## src/rtl/lc3_mem_arbiter.sv

```systemverilog
// SLC-3 memory arbiter: shares one memory between the CPU and the program loader,
// one access in flight, fixed wait states. Define MEM_ARB_LOADER_PRIO_EN for loader-priority ties.
module lc3_mem_arbiter #(
    parameter int unsigned ADDR_W      = 16,
    parameter int unsigned DATA_W      = 16,
    parameter int unsigned WAIT_STATES = 1
) (
    input  logic              Clk,
    input  logic              Reset,
    input  logic              c_req,
    input  logic              c_we,
    input  logic [ADDR_W-1:0] c_addr,
    input  logic [DATA_W-1:0] c_wdata,
    output logic [DATA_W-1:0] c_rdata,
    output logic              c_ack,
    input  logic              l_req,
    input  logic              l_we,
    input  logic [ADDR_W-1:0] l_addr,
    input  logic [DATA_W-1:0] l_wdata,
    output logic [DATA_W-1:0] l_rdata,
    output logic              l_ack,
    output logic              mem_ce,
    output logic              mem_we,
    output logic [ADDR_W-1:0] mem_addr,
    output logic [DATA_W-1:0] mem_wdata,
    input  logic [DATA_W-1:0] mem_rdata,
    output logic              busy,
    output logic              grant
);

    localparam int unsigned CNT_W = 4;

    typedef enum logic [1:0] {
        IDLE   = 2'd0,
        ACCESS = 2'd1,
        DONE   = 2'd2
    } state_t;

    state_t              state, state_n;
    logic [CNT_W-1:0]    cnt, cnt_n;
    logic                last_grant, last_grant_n;
    logic                cool, cool_n;
    logic                grant_n;
    logic                mem_ce_n, mem_we_n;
    logic [ADDR_W-1:0]   mem_addr_n;
    logic [DATA_W-1:0]   mem_wdata_n;
    logic [DATA_W-1:0]   c_rdata_n, l_rdata_n;
    logic                c_ack_n, l_ack_n, busy_n;
    logic                c_elig, l_elig, win;

    // The port served last is ineligible for the first IDLE cycle after DONE.
    assign c_elig = c_req && !(cool && (last_grant == 1'b0));
    assign l_elig = l_req && !(cool && (last_grant == 1'b1));

`ifdef MEM_ARB_LOADER_PRIO_EN
    assign win = l_elig;
`else
    assign win = (c_elig && l_elig) ? ~last_grant : l_elig;
`endif

    // State and registered outputs.
    always_ff @(posedge Clk or posedge Reset) begin
        if (Reset) begin
            state      <= IDLE;
            cnt        <= '0;
            last_grant <= 1'b1;
            cool       <= 1'b0;
            grant      <= 1'b0;
            mem_ce     <= 1'b0;
            mem_we     <= 1'b0;
            mem_addr   <= '0;
            mem_wdata  <= '0;
            c_rdata    <= '0;
            l_rdata    <= '0;
            c_ack      <= 1'b0;
            l_ack      <= 1'b0;
            busy       <= 1'b0;
        end else begin
            state      <= state_n;
            cnt        <= cnt_n;
            last_grant <= last_grant_n;
            cool       <= cool_n;
            grant      <= grant_n;
            mem_ce     <= mem_ce_n;
            mem_we     <= mem_we_n;
            mem_addr   <= mem_addr_n;
            mem_wdata  <= mem_wdata_n;
            c_rdata    <= c_rdata_n;
            l_rdata    <= l_rdata_n;
            c_ack      <= c_ack_n;
            l_ack      <= l_ack_n;
            busy       <= busy_n;
        end
    end

    // Next-state and next-output logic.
    always_comb begin
        state_n      = state;
        cnt_n        = cnt;
        last_grant_n = last_grant;
        cool_n       = cool;
        grant_n      = grant;
        mem_ce_n     = mem_ce;
        mem_we_n     = mem_we;
        mem_addr_n   = mem_addr;
        mem_wdata_n  = mem_wdata;
        c_rdata_n    = c_rdata;
        l_rdata_n    = l_rdata;
        c_ack_n      = 1'b0;
        l_ack_n      = 1'b0;
        busy_n       = busy;

        case (state)
            IDLE: begin
                cool_n = 1'b0;
                if (c_elig || l_elig) begin
                    grant_n     = win;
                    cnt_n       = CNT_W'(WAIT_STATES);
                    mem_ce_n    = 1'b1;
                    mem_we_n    = win ? l_we    : c_we;
                    mem_addr_n  = win ? l_addr  : c_addr;
                    mem_wdata_n = win ? l_wdata : c_wdata;
                    busy_n      = 1'b1;
                    state_n     = ACCESS;
                end
            end
            ACCESS: begin
                if (cnt != '0) begin
                    cnt_n = cnt - CNT_W'(1);
                end else begin
                    if (!mem_we) begin
                        if (grant) l_rdata_n = mem_rdata;
                        else       c_rdata_n = mem_rdata;
                    end
                    mem_ce_n = 1'b0;
                    mem_we_n = 1'b0;
                    c_ack_n  = ~grant;
                    l_ack_n  = grant;
                    state_n  = DONE;
                end
            end
            DONE: begin
                last_grant_n = grant;
                cool_n       = 1'b1;
                busy_n       = 1'b0;
                state_n      = IDLE;
            end
            default: begin
                state_n = IDLE;
            end
        endcase
    end

endmodule

```

## config.mk

```make
export PLATFORM = asap7
export DESIGN_NAME = lc3_mem_arbiter
export DESIGN_NICKNAME = d
export VERILOG_FILES = /design/src/rtl/lc3_mem_arbiter.sv
export SDC_FILE = /design/constraint.sdc
export NUM_CORES = 1
export LEC_CHECK = 0
export BUFFER_PORTS_ARGS = -buffer_cell BUFx2_ASAP7_75t_R
export CAP_MARGIN = 20
export CELL_PAD_IN_SITES_DETAIL_PLACEMENT = 1
export CELL_PAD_IN_SITES_GLOBAL_PLACEMENT = 2
export CORE_MARGIN = 1.2
export CORE_UTILIZATION = 32
export CORNER = BC
export CTS_CLUSTER_SIZE = 20
export DETAILED_ROUTE_END_ITERATION = 8
export GPL_ROUTABILITY_DRIVEN = 0
export PLACE_DENSITY_LB_ADDON = 0.1
export SLEW_MARGIN = 20
export SYNTH_ARGS = -nofsm -noshare
export SYNTH_HDL_FRONTEND = slang
export SYNTH_SLANG_ARGS = --single-unit
```

## constraint.sdc

```tcl
# times in ps, capacitances in fF
create_clock -name Clk -period 290 [get_ports Clk]
set_input_delay 58 -clock Clk [delete_from_list [all_inputs] [get_ports Clk]]
set_output_delay 58 -clock Clk [all_outputs]
set_load 3 [all_outputs]
```

# --- Word-level counts from Yosys, hierarchy flattened ---
# Cells that the tools add are included.
totals:
  regBits: 78
  output_inout_bits: 70
op_classes:
  add_sub_neg: 1
  n_eq_ne: 5
  reduce_logical: 19
  mux: 21
  n_bitwise: 4
op_table:
  columns: ["cell", "count"]
  rows:
  - ["two-way mux 16 bit", 2]
  - ["two-way mux 1 bit", 9]
  - ["two-way mux 4 bit", 2]
  - ["case mux 1 bit (2 select lines)", 4]
  - ["case mux 4 bit (2 select lines)", 1]
  - ["AND reduction 4 bit", 2]
  - ["!= test 2 bit (second input constant)", 3]
  - ["AND reduction 2 bit", 3]
  - ["AND reduction 3 bit", 2]
  - ["logical AND 1 bit", 5]
  - ["two-way mux 2 bit", 2]
  - ["NOT 1 bit", 4]
  - ["case mux 2 bit (2 select lines)", 1]
  - ["nonzero test 2 bit", 2]
  - ["nonzero test 4 bit", 1]
  - ["subtractor 4 x 1 -> 4 bit (second input constant)", 1]
  - ["== test 2 x 1 -> 1 bit (second input constant)", 1]
  - ["== test 2 bit (second input constant)", 1]
  - ["logical NOT 1 bit", 2]
  - ["logical NOT 2 bit", 1]
  - ["logical OR 1 bit", 1]

# --- Logic depth before layout (Yosys ltp) ---
# Gate-level depths: netlist of the first run.
depth:
  word_depth: 9
  depth_mapped: 8
  mapped_depth_nobuf: 6

# --- Worst setup path before layout of the first run ---
# OpenSTA, ideal clock, no wires.
synth_timing:
  kind: "reg2reg"
  startpoint: "register cnt[2]"
  endpoint: "register l_rdata[10]"
  path_stages_with_launch: 8
  n_path_buf: 2
  t_arrival_ps: 177.4
  setup_time_ps: 14.6
  slack_ps: 98.0
  synth_period_minus_slack_ps: 192.0
  required_time_ps: 275.4
  cell_sequence: "DFFASRHQNx1 > BUFx4f > AND4x2 > NAND3x2 > OR3x2 > BUFx6f > NAND2x1 > OA21x2"
synth_via:
  elab_chain_cells: 3
synth_lines:
  columns: ["item", "line", "source"]
  rows:
  - ["from (decl)", "40", "logic [CNT_W-1:0] cnt, cnt_n;"]
  - ["from (signal assigned)", "80", "cnt <= cnt_n;"]
  - ["nonzero test 4 bit", "128", "if (cnt != '0) begin"]
  - ["NOT 1 bit (no source line)", null, null]
  - ["AND reduction 4 bit (no source line)", null, null]
  - ["to (signal assigned)", "89", "l_rdata <= l_rdata_n;"]
  - ["to (decl)", "20", "output logic [DATA_W-1:0] l_rdata,"]
# Every way passes these cells.
# A chain may end at the register's enable or synchronous reset.

# --- Worst setup path in the final report of the first run ---
layout_timing:
  startpoint: "register cnt[0]"
  endpoint: "register l_rdata[12]"
# The elaborated chain is that of the path after synthesis.

==> reports/metrics.yaml, run 1 <==
status: "finished, final reports clean"
cts-resized-gates: 0
ys_ff_latch: 78
path_max_fanout: 32
yosysUniqueCellTypes: 27
drtAntennaViolNets: 0
synth_compound_area_share_pct: 24.8
clk_latency_ps: 48
dr.pass1.iters: 3
antenna-diode-count: 0
crit_path_end_kind: "register"
post_drt_via_cell_ratio: 6.03
synth_area_sq_um: 57.3
max-vdd-ir-drop_mv: 7.01
hold_slack_ps: 23.2
crit_required_ps: 324
synth_ff_type: "DFFASRHQNx1"
grt_pass1_vias: 4374
drt_iter0_markers: 88
tightest_slew_ps: 108
grtUsageTotal_pct: 7.10
clk_pin_slew_ps: 20
die-height_microns: 15.8
cap_violations: 0
synthSimpleGateAreaFrac_pct: 13.0
avgSynthCellArea_sq_um: 0.144
vias: 4361
drive_above_1_share_pct: 45.5
cts.sinks: 78
io_buffers: 155
placed_area_sq_um: 73.2
die_w_microns: 15.8
crit_family: "simple AND/OR/NAND/NOR gates"
synth_seq_area_share_pct: 51.6
async_reset_ff_share_pct: 100
area_growth_pct: 31.0
top_usage_layer: "M2"
ios: 156
power_density_nw_per_um2: 32300
wl_microns: 1440
design.core.area_sq_um: 172
start_util_pct: 33.3
post-route-util_pct: 43.6
htree_levels: 3
setup_tns_ps: 0
synth_warnings: 1
cts_tree: "built"
power.leakage_nw: 34.6
setup_violations: 0
grt_max_degree: 36
cts_made_buffers: 9
slew_violations: 0
fin_nets: 708
drc: 0
cts_max_path_buffers: 2
hold_class: "in -> reg"
synthAdderAreaFrac_pct: 0
grt_pass1_wl_microns: 2230
m4_usage_pct: 3.63
grt_setup_unrepaired: "no"
postCtsSetupBuffers: 0
worst_clock_skew_ps: 3.26
use_m2_pct: 14.6
grt_overflow: 0
grtUsagem3_pct: 13.5
critPathKind: "reg -> reg"
dp_hpwl_microns: 1100
cp.arrival_ps: 273
place_inst: 707
syn_inst: 398
rows: 48
worstPathCellList: "AND4x2 > NAND3x2 > OR3x2 > NAND2x1 > OA21x2"
fin_crit_sh_pct: 82.4
critical_path_buf_inv_count: 0
stdcell_count: 723
finalHoldViolCount: 0
startpoint_type: "register"
relSlewSlack_pct: 66.2
synth_comb_area_leader: "compound AO/OA/AOI/OAI gates"
fin_area_sq_um: 75.0
routedWlPerCell_microns: 2.00
period_needed_ps: 239
max_stage_delay_ps: 64
synth_xor_area_share_pct: 0
cpMaxStageDelayCell: "DFFASRHQNx1"
fmax_mhz: 4180
die_area_sq_um: 249
hold_buffers: 0
clockRootBuffer: "BUFx4"
[layout by cell type, fill, tap and decap left out]
master | Yosys | final
BUFx2 | 18 | 156
DFFASRHQNx1 | 78 | 78
TIEHIx1 | 1 | 78
INVx1 | 76 | 75
OA21x2 | 67 | 67
AO21x1 | 31 | 31
AND2x2 | 28 | 28
NAND2x1 | 28 | 28
AO221x1 | 23 | 23
AND3x1 | 14 | 14
BUFx4 | 0 | 9
BUFx3 | 5 | 5
OAI21x1 | 4 | 4
AOI21x1 | 4 | 4
BUFx6f | 2 | 4
OR3x1 | 3 | 3
INVx3 | 1 | 3
AND4x1 | 3 | 3
INVx2 | 1 | 2
OA211x2 | 2 | 2
BUFx12 | 0 | 2
AND4x2 | 1 | 1
NAND3x2 | 1 | 1
AND2x4 | 1 | 1
OR3x2 | 1 | 1
OA22x2 | 1 | 1
NOR2x1 | 1 | 1
INVx4 | 0 | 1
INVx5 | 0 | 1
[cell type report]
cell class	instances	area [sq um]
sequential	78	29.6
tie	78	3.41
tap	96	2.80
timing repair buffer	164	12.3
multi-input combinational	213	21.7
clock inverter	4	0.335
clock buffer	12	1.46
inverter	78	3.47
fill	1150	97.1
[path summary, 6_finish.rpt]
check | start | end | slack [ps] | cells past startpoint
worst max-delay path | cnt[0] | l_rdata[12] | 51 | 5
worst min-delay path | mem_rdata[3] | c_rdata[3] | 23 | 2
worst max register to register | cnt[0] | l_rdata[12] | 51 | 5
worst min register to register | mem_ce | mem_ce | 39 | 1
max in group asynchronous | Reset | l_rdata[2] | 193 | 3
min in group asynchronous | Reset | mem_wdata[14] | 28 | 2
[report_power, final]
part	total, mW	switching, mW	internal, mW
logic	1.32	0.684	0.637
registers	0.819	0.107	0.712
clock network	0.284	0.151	0.133
total	2.42	0.942	1.48
[kinds of logic (layout without fill, tap and decap cells)]
logic type / count (synthesis) / after routing
compound gates: 132 / 132
buf+inv: 106 / 258
flops: 78 / 78
other cells: 1 / 78
simple gates: 81 / 81
[routing by layer]
metal | up-vias | routed length (microns)
M1 | 1667 | -
M2 | 2362 | 532
M3 | 245 | 643
M4 | 87 | 164
M5 | 0 | 103
M6 | 0 | 0
M7 | - | 0
[flip-flops by register name, indices dropped and copies added (netlist names)]
name / cells
mem_wdata: 16
mem_addr: 16
last_grant: 1
grant: 1
cnt: 4
cool: 1
l_rdata: 16
mem_we: 1
state: 2
busy: 1
c_rdata: 16
c_ack: 1
mem_ce: 1
l_ack: 1
[per-stage QoR]
stage | setup slack [ps] | total power, mW
2_1_floorplan | 27.0 | 1.86
3_3_place_gp | 62.4 | 2.16
6_report | 51.0 | 2.42
4_1_cts | 53.0 | 2.45
3_5_place_dp | 56.2 | 2.17
5_1_grt | 43.7 | 2.53
[synth_stat cells, types with 4 or more instances]
master,n,area (sq um)
DFFASRHQNx1,78,29.6
INVx1,76,3.32
OA21x2,67,6.84
AO21x1,31,2.71
AND2x2,28,2.45
NAND2x1,28,2.45
AO221x1,23,3.35
BUFx2,18,1.31
AND3x1,14,1.22
BUFx3,5,0.437
AOI21x1,4,0.467
OAI21x1,4,0.467
Power figures use the tool's default switching activity.
==> run 2, diff against run 1 <==
- clock period: 290 -> 234 ps (I/O delays scaled with it)
==> reports/metrics.yaml, run 2 (same netlist as run 1, synthesis figures left out) <==
status: "finished, final reports clean"
r2r_slack_ps: 33
fmax_mhz: 4970
startpoint_type: "register"
start_util_pct: 33.3
cpMaxStageDelayCell: "DFFASRHQNx1"
crit_path_end_kind: "register"
hold_end: "c_rdata[1]"
drtAntennaViolNets: 0
drt_iter0_markers: 148
fin_area_sq_um: 75.3
grt_max_degree: 35
setup_slack_ps: 32.7
setup_tns_ps: 0
ff2ff_path_depth: 6
cts_max_path_buffers: 2
clockRootBuffer: "BUFx4"
multi_input_comb_area_sq_um: 21.7
critPathKind: "reg -> reg"
cts_tree: "built"
clk_pin_slew_ps: 18
htree_levels: 3
post-route-util_pct: 43.8
worst_clock_skew_ps: 3.15
grt_setup_unrepaired: "no"
hold_slack_ps: 13.7
final_common_cell: "BUFx2"
crit_required_ps: 267
drc: 0
path_max_fanout: 32
cts.sinks: 78
dr.pass1.iters: 4
crit_family: "simple AND/OR/NAND/NOR gates"
cts_made_buffers: 9
drt-m2-wl_microns: 534
power_density_nw_per_um2: 39800
ios: 156
cts-resized-gates: 0
grt_pass1_vias: 4274
period_needed_ps: 201
rows: 48
post_drt_via_cell_ratio: 5.94
m3RoutedLength_microns: 640
worstPathCellList: "AND4x2 > NAND3x2 > OR3x2 > BUFx6f > NAND2x1 > OA21x2"
antenna-diode-count: 0
io_buffers: 155
routedWlPerCell_microns: 1.95
power.leakage_nw: 35.2
grt_pass1_wl_microns: 2160
wl_m4_microns: 148
final_cell_mix: "BUFx2, DFFASRHQNx1, TIEHIx1"
finalHoldViolCount: 0
slew_violations: 0
stdcell_count: 725
die_w_microns: 15.8
hold_class: "in -> reg"
seqCellArea_sq_um: 29.6
relSlewSlack_pct: 63.2
placed_area_sq_um: 73.6
wl_microns: 1420
vias: 4310
dp_hpwl_microns: 1090
tightest_slew_ps: 118
cap_violations: 0
setup_violations: 0
postCtsSetupBuffers: 0
design.core.area_sq_um: 172
place_inst: 711
max-vdd-ir-drop_mv: 6.74
grtUsageTotal_pct: 6.91
drive_above_1_share_pct: 45.6
hold_buffers: 0
grt_overflow: 0
timing.rr.start: "cnt[3]"
fin_crit_sh_pct: 86.0
hp-start: "mem_rdata[1]"
die_area_sq_um: 249
finalPower_mw: 3.00
place_ws_ps: 39.4
clk_latency_ps: 47
r2r_end: "l_rdata[10]"
area_growth_pct: 31.6
cp.arrival_ps: 235
hold_path_depth: 2
fin_nets: 712
die-height_microns: 15.8
max_stage_delay_ps: 51
critical_path_buf_inv_count: 1
fillers: 1162
==> run 2: layout make-up <==
| class | count | area share [%] |
|---|---|---|
| tap | 96 | 3.72 |
| clock buffer | 12 | 2.15 |
| tie | 78 | 4.53 |
| inverter | 78 | 4.61 |
| sequential | 78 | 39.2 |
| clock inverter | 2 | 0.213 |
| timing repair buffer | 168 | 16.8 |
| multi-input combinational | 213 | 28.7 |
==> run 2: how the worst max path moves through the flow <==
stage	start	to	slack [ps]	cells past startpoint
6_report	cnt[3]	l_rdata[10]	33	6
2_1_floorplan	cnt[2]	l_rdata[10]	42	7
4_1_cts	cnt[3]	l_rdata[9]	35	6
5_1_grt	cnt[3]	l_rdata[8]	28	6
3_5_place_dp	cnt[3]	l_rdata[15]	39	6
3_3_place_gp	cnt[3]	l_rdata[15]	41	6
==> run 2: where the power goes <==
group	internal, mW	switching, mW
Sequential	0.883	0.123
Clock	0.183	0.170
Combinational	0.789	0.853
Total	1.86	1.15
==> run 2: layer usage <==
layer / vias up / part of all wire, % / track usage [%]
M7: - / 0 / 0
M6: 0 / 0 / 0
M5: 0 / 6.6 / 3.25
M4: 89 / 10 / 3.49
M3: 229 / 45 / 13.6
M2: 2319 / 38 / 13.7
M1: 1673 / - / -
==> run 3, diff against run 2 <==
- MAX_ROUTING_LAYER: default -> M5
- clock period: 234 -> 230 ps (I/O delays scaled with it)
==> reports/metrics.yaml, run 3 (same netlist as run 1, synthesis figures left out) <==
status: "finished, final reports clean"
start_util_pct: 33.3
ios: 156
finalHoldViolCount: 0
place_ws_ps: 32.9
period_needed_ps: 206
clk_pin_slew_ps: 18
ff2ff_path_depth: 6
finalPower_mw: 3.06
drc: 0
area_growth_pct: 31.6
grt_max_degree: 42
grt_pass1_vias: 4407
post-route-util_pct: 43.8
drt_iter0_markers: 112
worstPathCellList: "AND4x2 > NAND3x2 > OR3x2 > BUFx6f > NAND2x1 > OA21x2"
combPwrFrac_pct: 54.9
hold_path_depth: 2
fin_crit_sh_pct: 89.6
htree_levels: 3
worst_clock_skew_ps: 2.41
power_density_nw_per_um2: 40600
max-vdd-ir-drop_mv: 6.51
hold_end: "c_rdata[9]"
crit_family: "simple AND/OR/NAND/NOR gates"
hold_buffers: 0
routedWlPerCell_microns: 2.03
slew_violations: 0
fin_area_sq_um: 75.4
antenna-diode-count: 0
design.core.area_sq_um: 172
wl_microns: 1470
rows: 48
cts_tree: "built"
grt_setup_unrepaired: "no"
cpMaxStageDelayCell: "DFFASRHQNx1"
p_sw_share_pct: 38.4
cap_violations: 0
post_drt_via_cell_ratio: 6.00
tightest_slew_ps: 126
setup_violations: 0
grtUsageTotal_pct: 9.58
multi_input_comb_area_sq_um: 21.7
r2r_slack_ps: 24
place_inst: 711
stdcell_count: 726
cts.sinks: 78
cts-resized-gates: 0
startpoint_type: "register"
timing.rr.start: "cnt[3]"
setup_tns_ps: 0
critical_path_buf_inv_count: 1
hold_slack_ps: 12.4
p_clk_share_pct: 11.7
die_w_microns: 15.8
placed_area_sq_um: 73.6
power.internal_mw: 1.88
cp.arrival_ps: 240
fmax_mhz: 4850
relSlewSlack_pct: 60.6
crit_path_end_kind: "register"
dp_hpwl_microns: 1070
cts_max_path_buffers: 2
hp-start: "mem_rdata[9]"
r2r_end: "l_rdata[7]"
setup_slack_ps: 23.9
final_common_cell: "BUFx2"
dr.pass1.iters: 4
crit_required_ps: 264
grt_overflow: 0
p_seq_share_pct: 33.5
seqCellArea_sq_um: 29.6
vias: 4353
hold_class: "in -> reg"
die-height_microns: 15.8
grt_pass1_wl_microns: 2290
fillers: 1158
critPathKind: "reg -> reg"
clockRootBuffer: "BUFx4"
io_buffers: 155
path_max_fanout: 32
cts_made_buffers: 9
fin_nets: 712
clk_latency_ps: 47
max_stage_delay_ps: 52
final_cell_mix: "BUFx2, DFFASRHQNx1, TIEHIx1"
drive_above_1_share_pct: 45.7
p_sw_mw: 1.18
postCtsSetupBuffers: 0
drtAntennaViolNets: 0
power.leakage_nw: 35.2
die_area_sq_um: 249
## run 3: cell types whose count changed in the layout (fill, tap and decap cells not counted)
cell    before  now
BUFx12       3    2
BUFx2      155  156
BUFx8        0    1
## run 3: routing by layer
layer	wire, microns	track usage (%)	vias to the layer above
M7	0	-	-
M6	0	-	0
M5	101	3.51	0
M4	158	3.58	89
M3	663	14.2	244
M2	548	15.0	2346
M1	-	-	1674
## run 3: power by group through the flow
stage / sequential, mW / combinational (mW) / clock, mW
finish: 1.02 / 1.68 / 0.358
detailed placement: 1.04 / 1.70 / 0
global route: 1.04 / 1.77 / 0.385
CTS: 1.03 / 1.70 / 0.367
floorplan: 1.03 / 1.31 / 0
global placement: 1.04 / 1.69 / 0
## run 3: final cells by class
| cell class | instances | area share [%] |
|---|---|---|
| sequential | 78 | 39.2 |
| multi-input combinational | 213 | 28.7 |
| timing repair buffer | 168 | 16.8 |
| inverter | 78 | 4.60 |
| tie | 78 | 4.53 |
| tap | 96 | 3.71 |
| clock buffer | 13 | 2.17 |
| clock inverter | 2 | 0.213 |
## run 3: worst max path at each step
| stage | end | cells past startpoint | startpoint | slack (ps) |
|---|---|---|---|---|
| final | l_rdata[7] | 6 | cnt[3] | 24 |
| after global routing | l_rdata[7] | 6 | cnt[3] | 19 |
| after CTS | l_rdata[7] | 6 | cnt[3] | 30 |
| after detailed placement | l_rdata[7] | 6 | cnt[3] | 33 |
| after global placement | mem_wdata[11] | 7 | c_req | 35 |
| after floorplan | l_rdata[10] | 7 | cnt[2] | 38 |
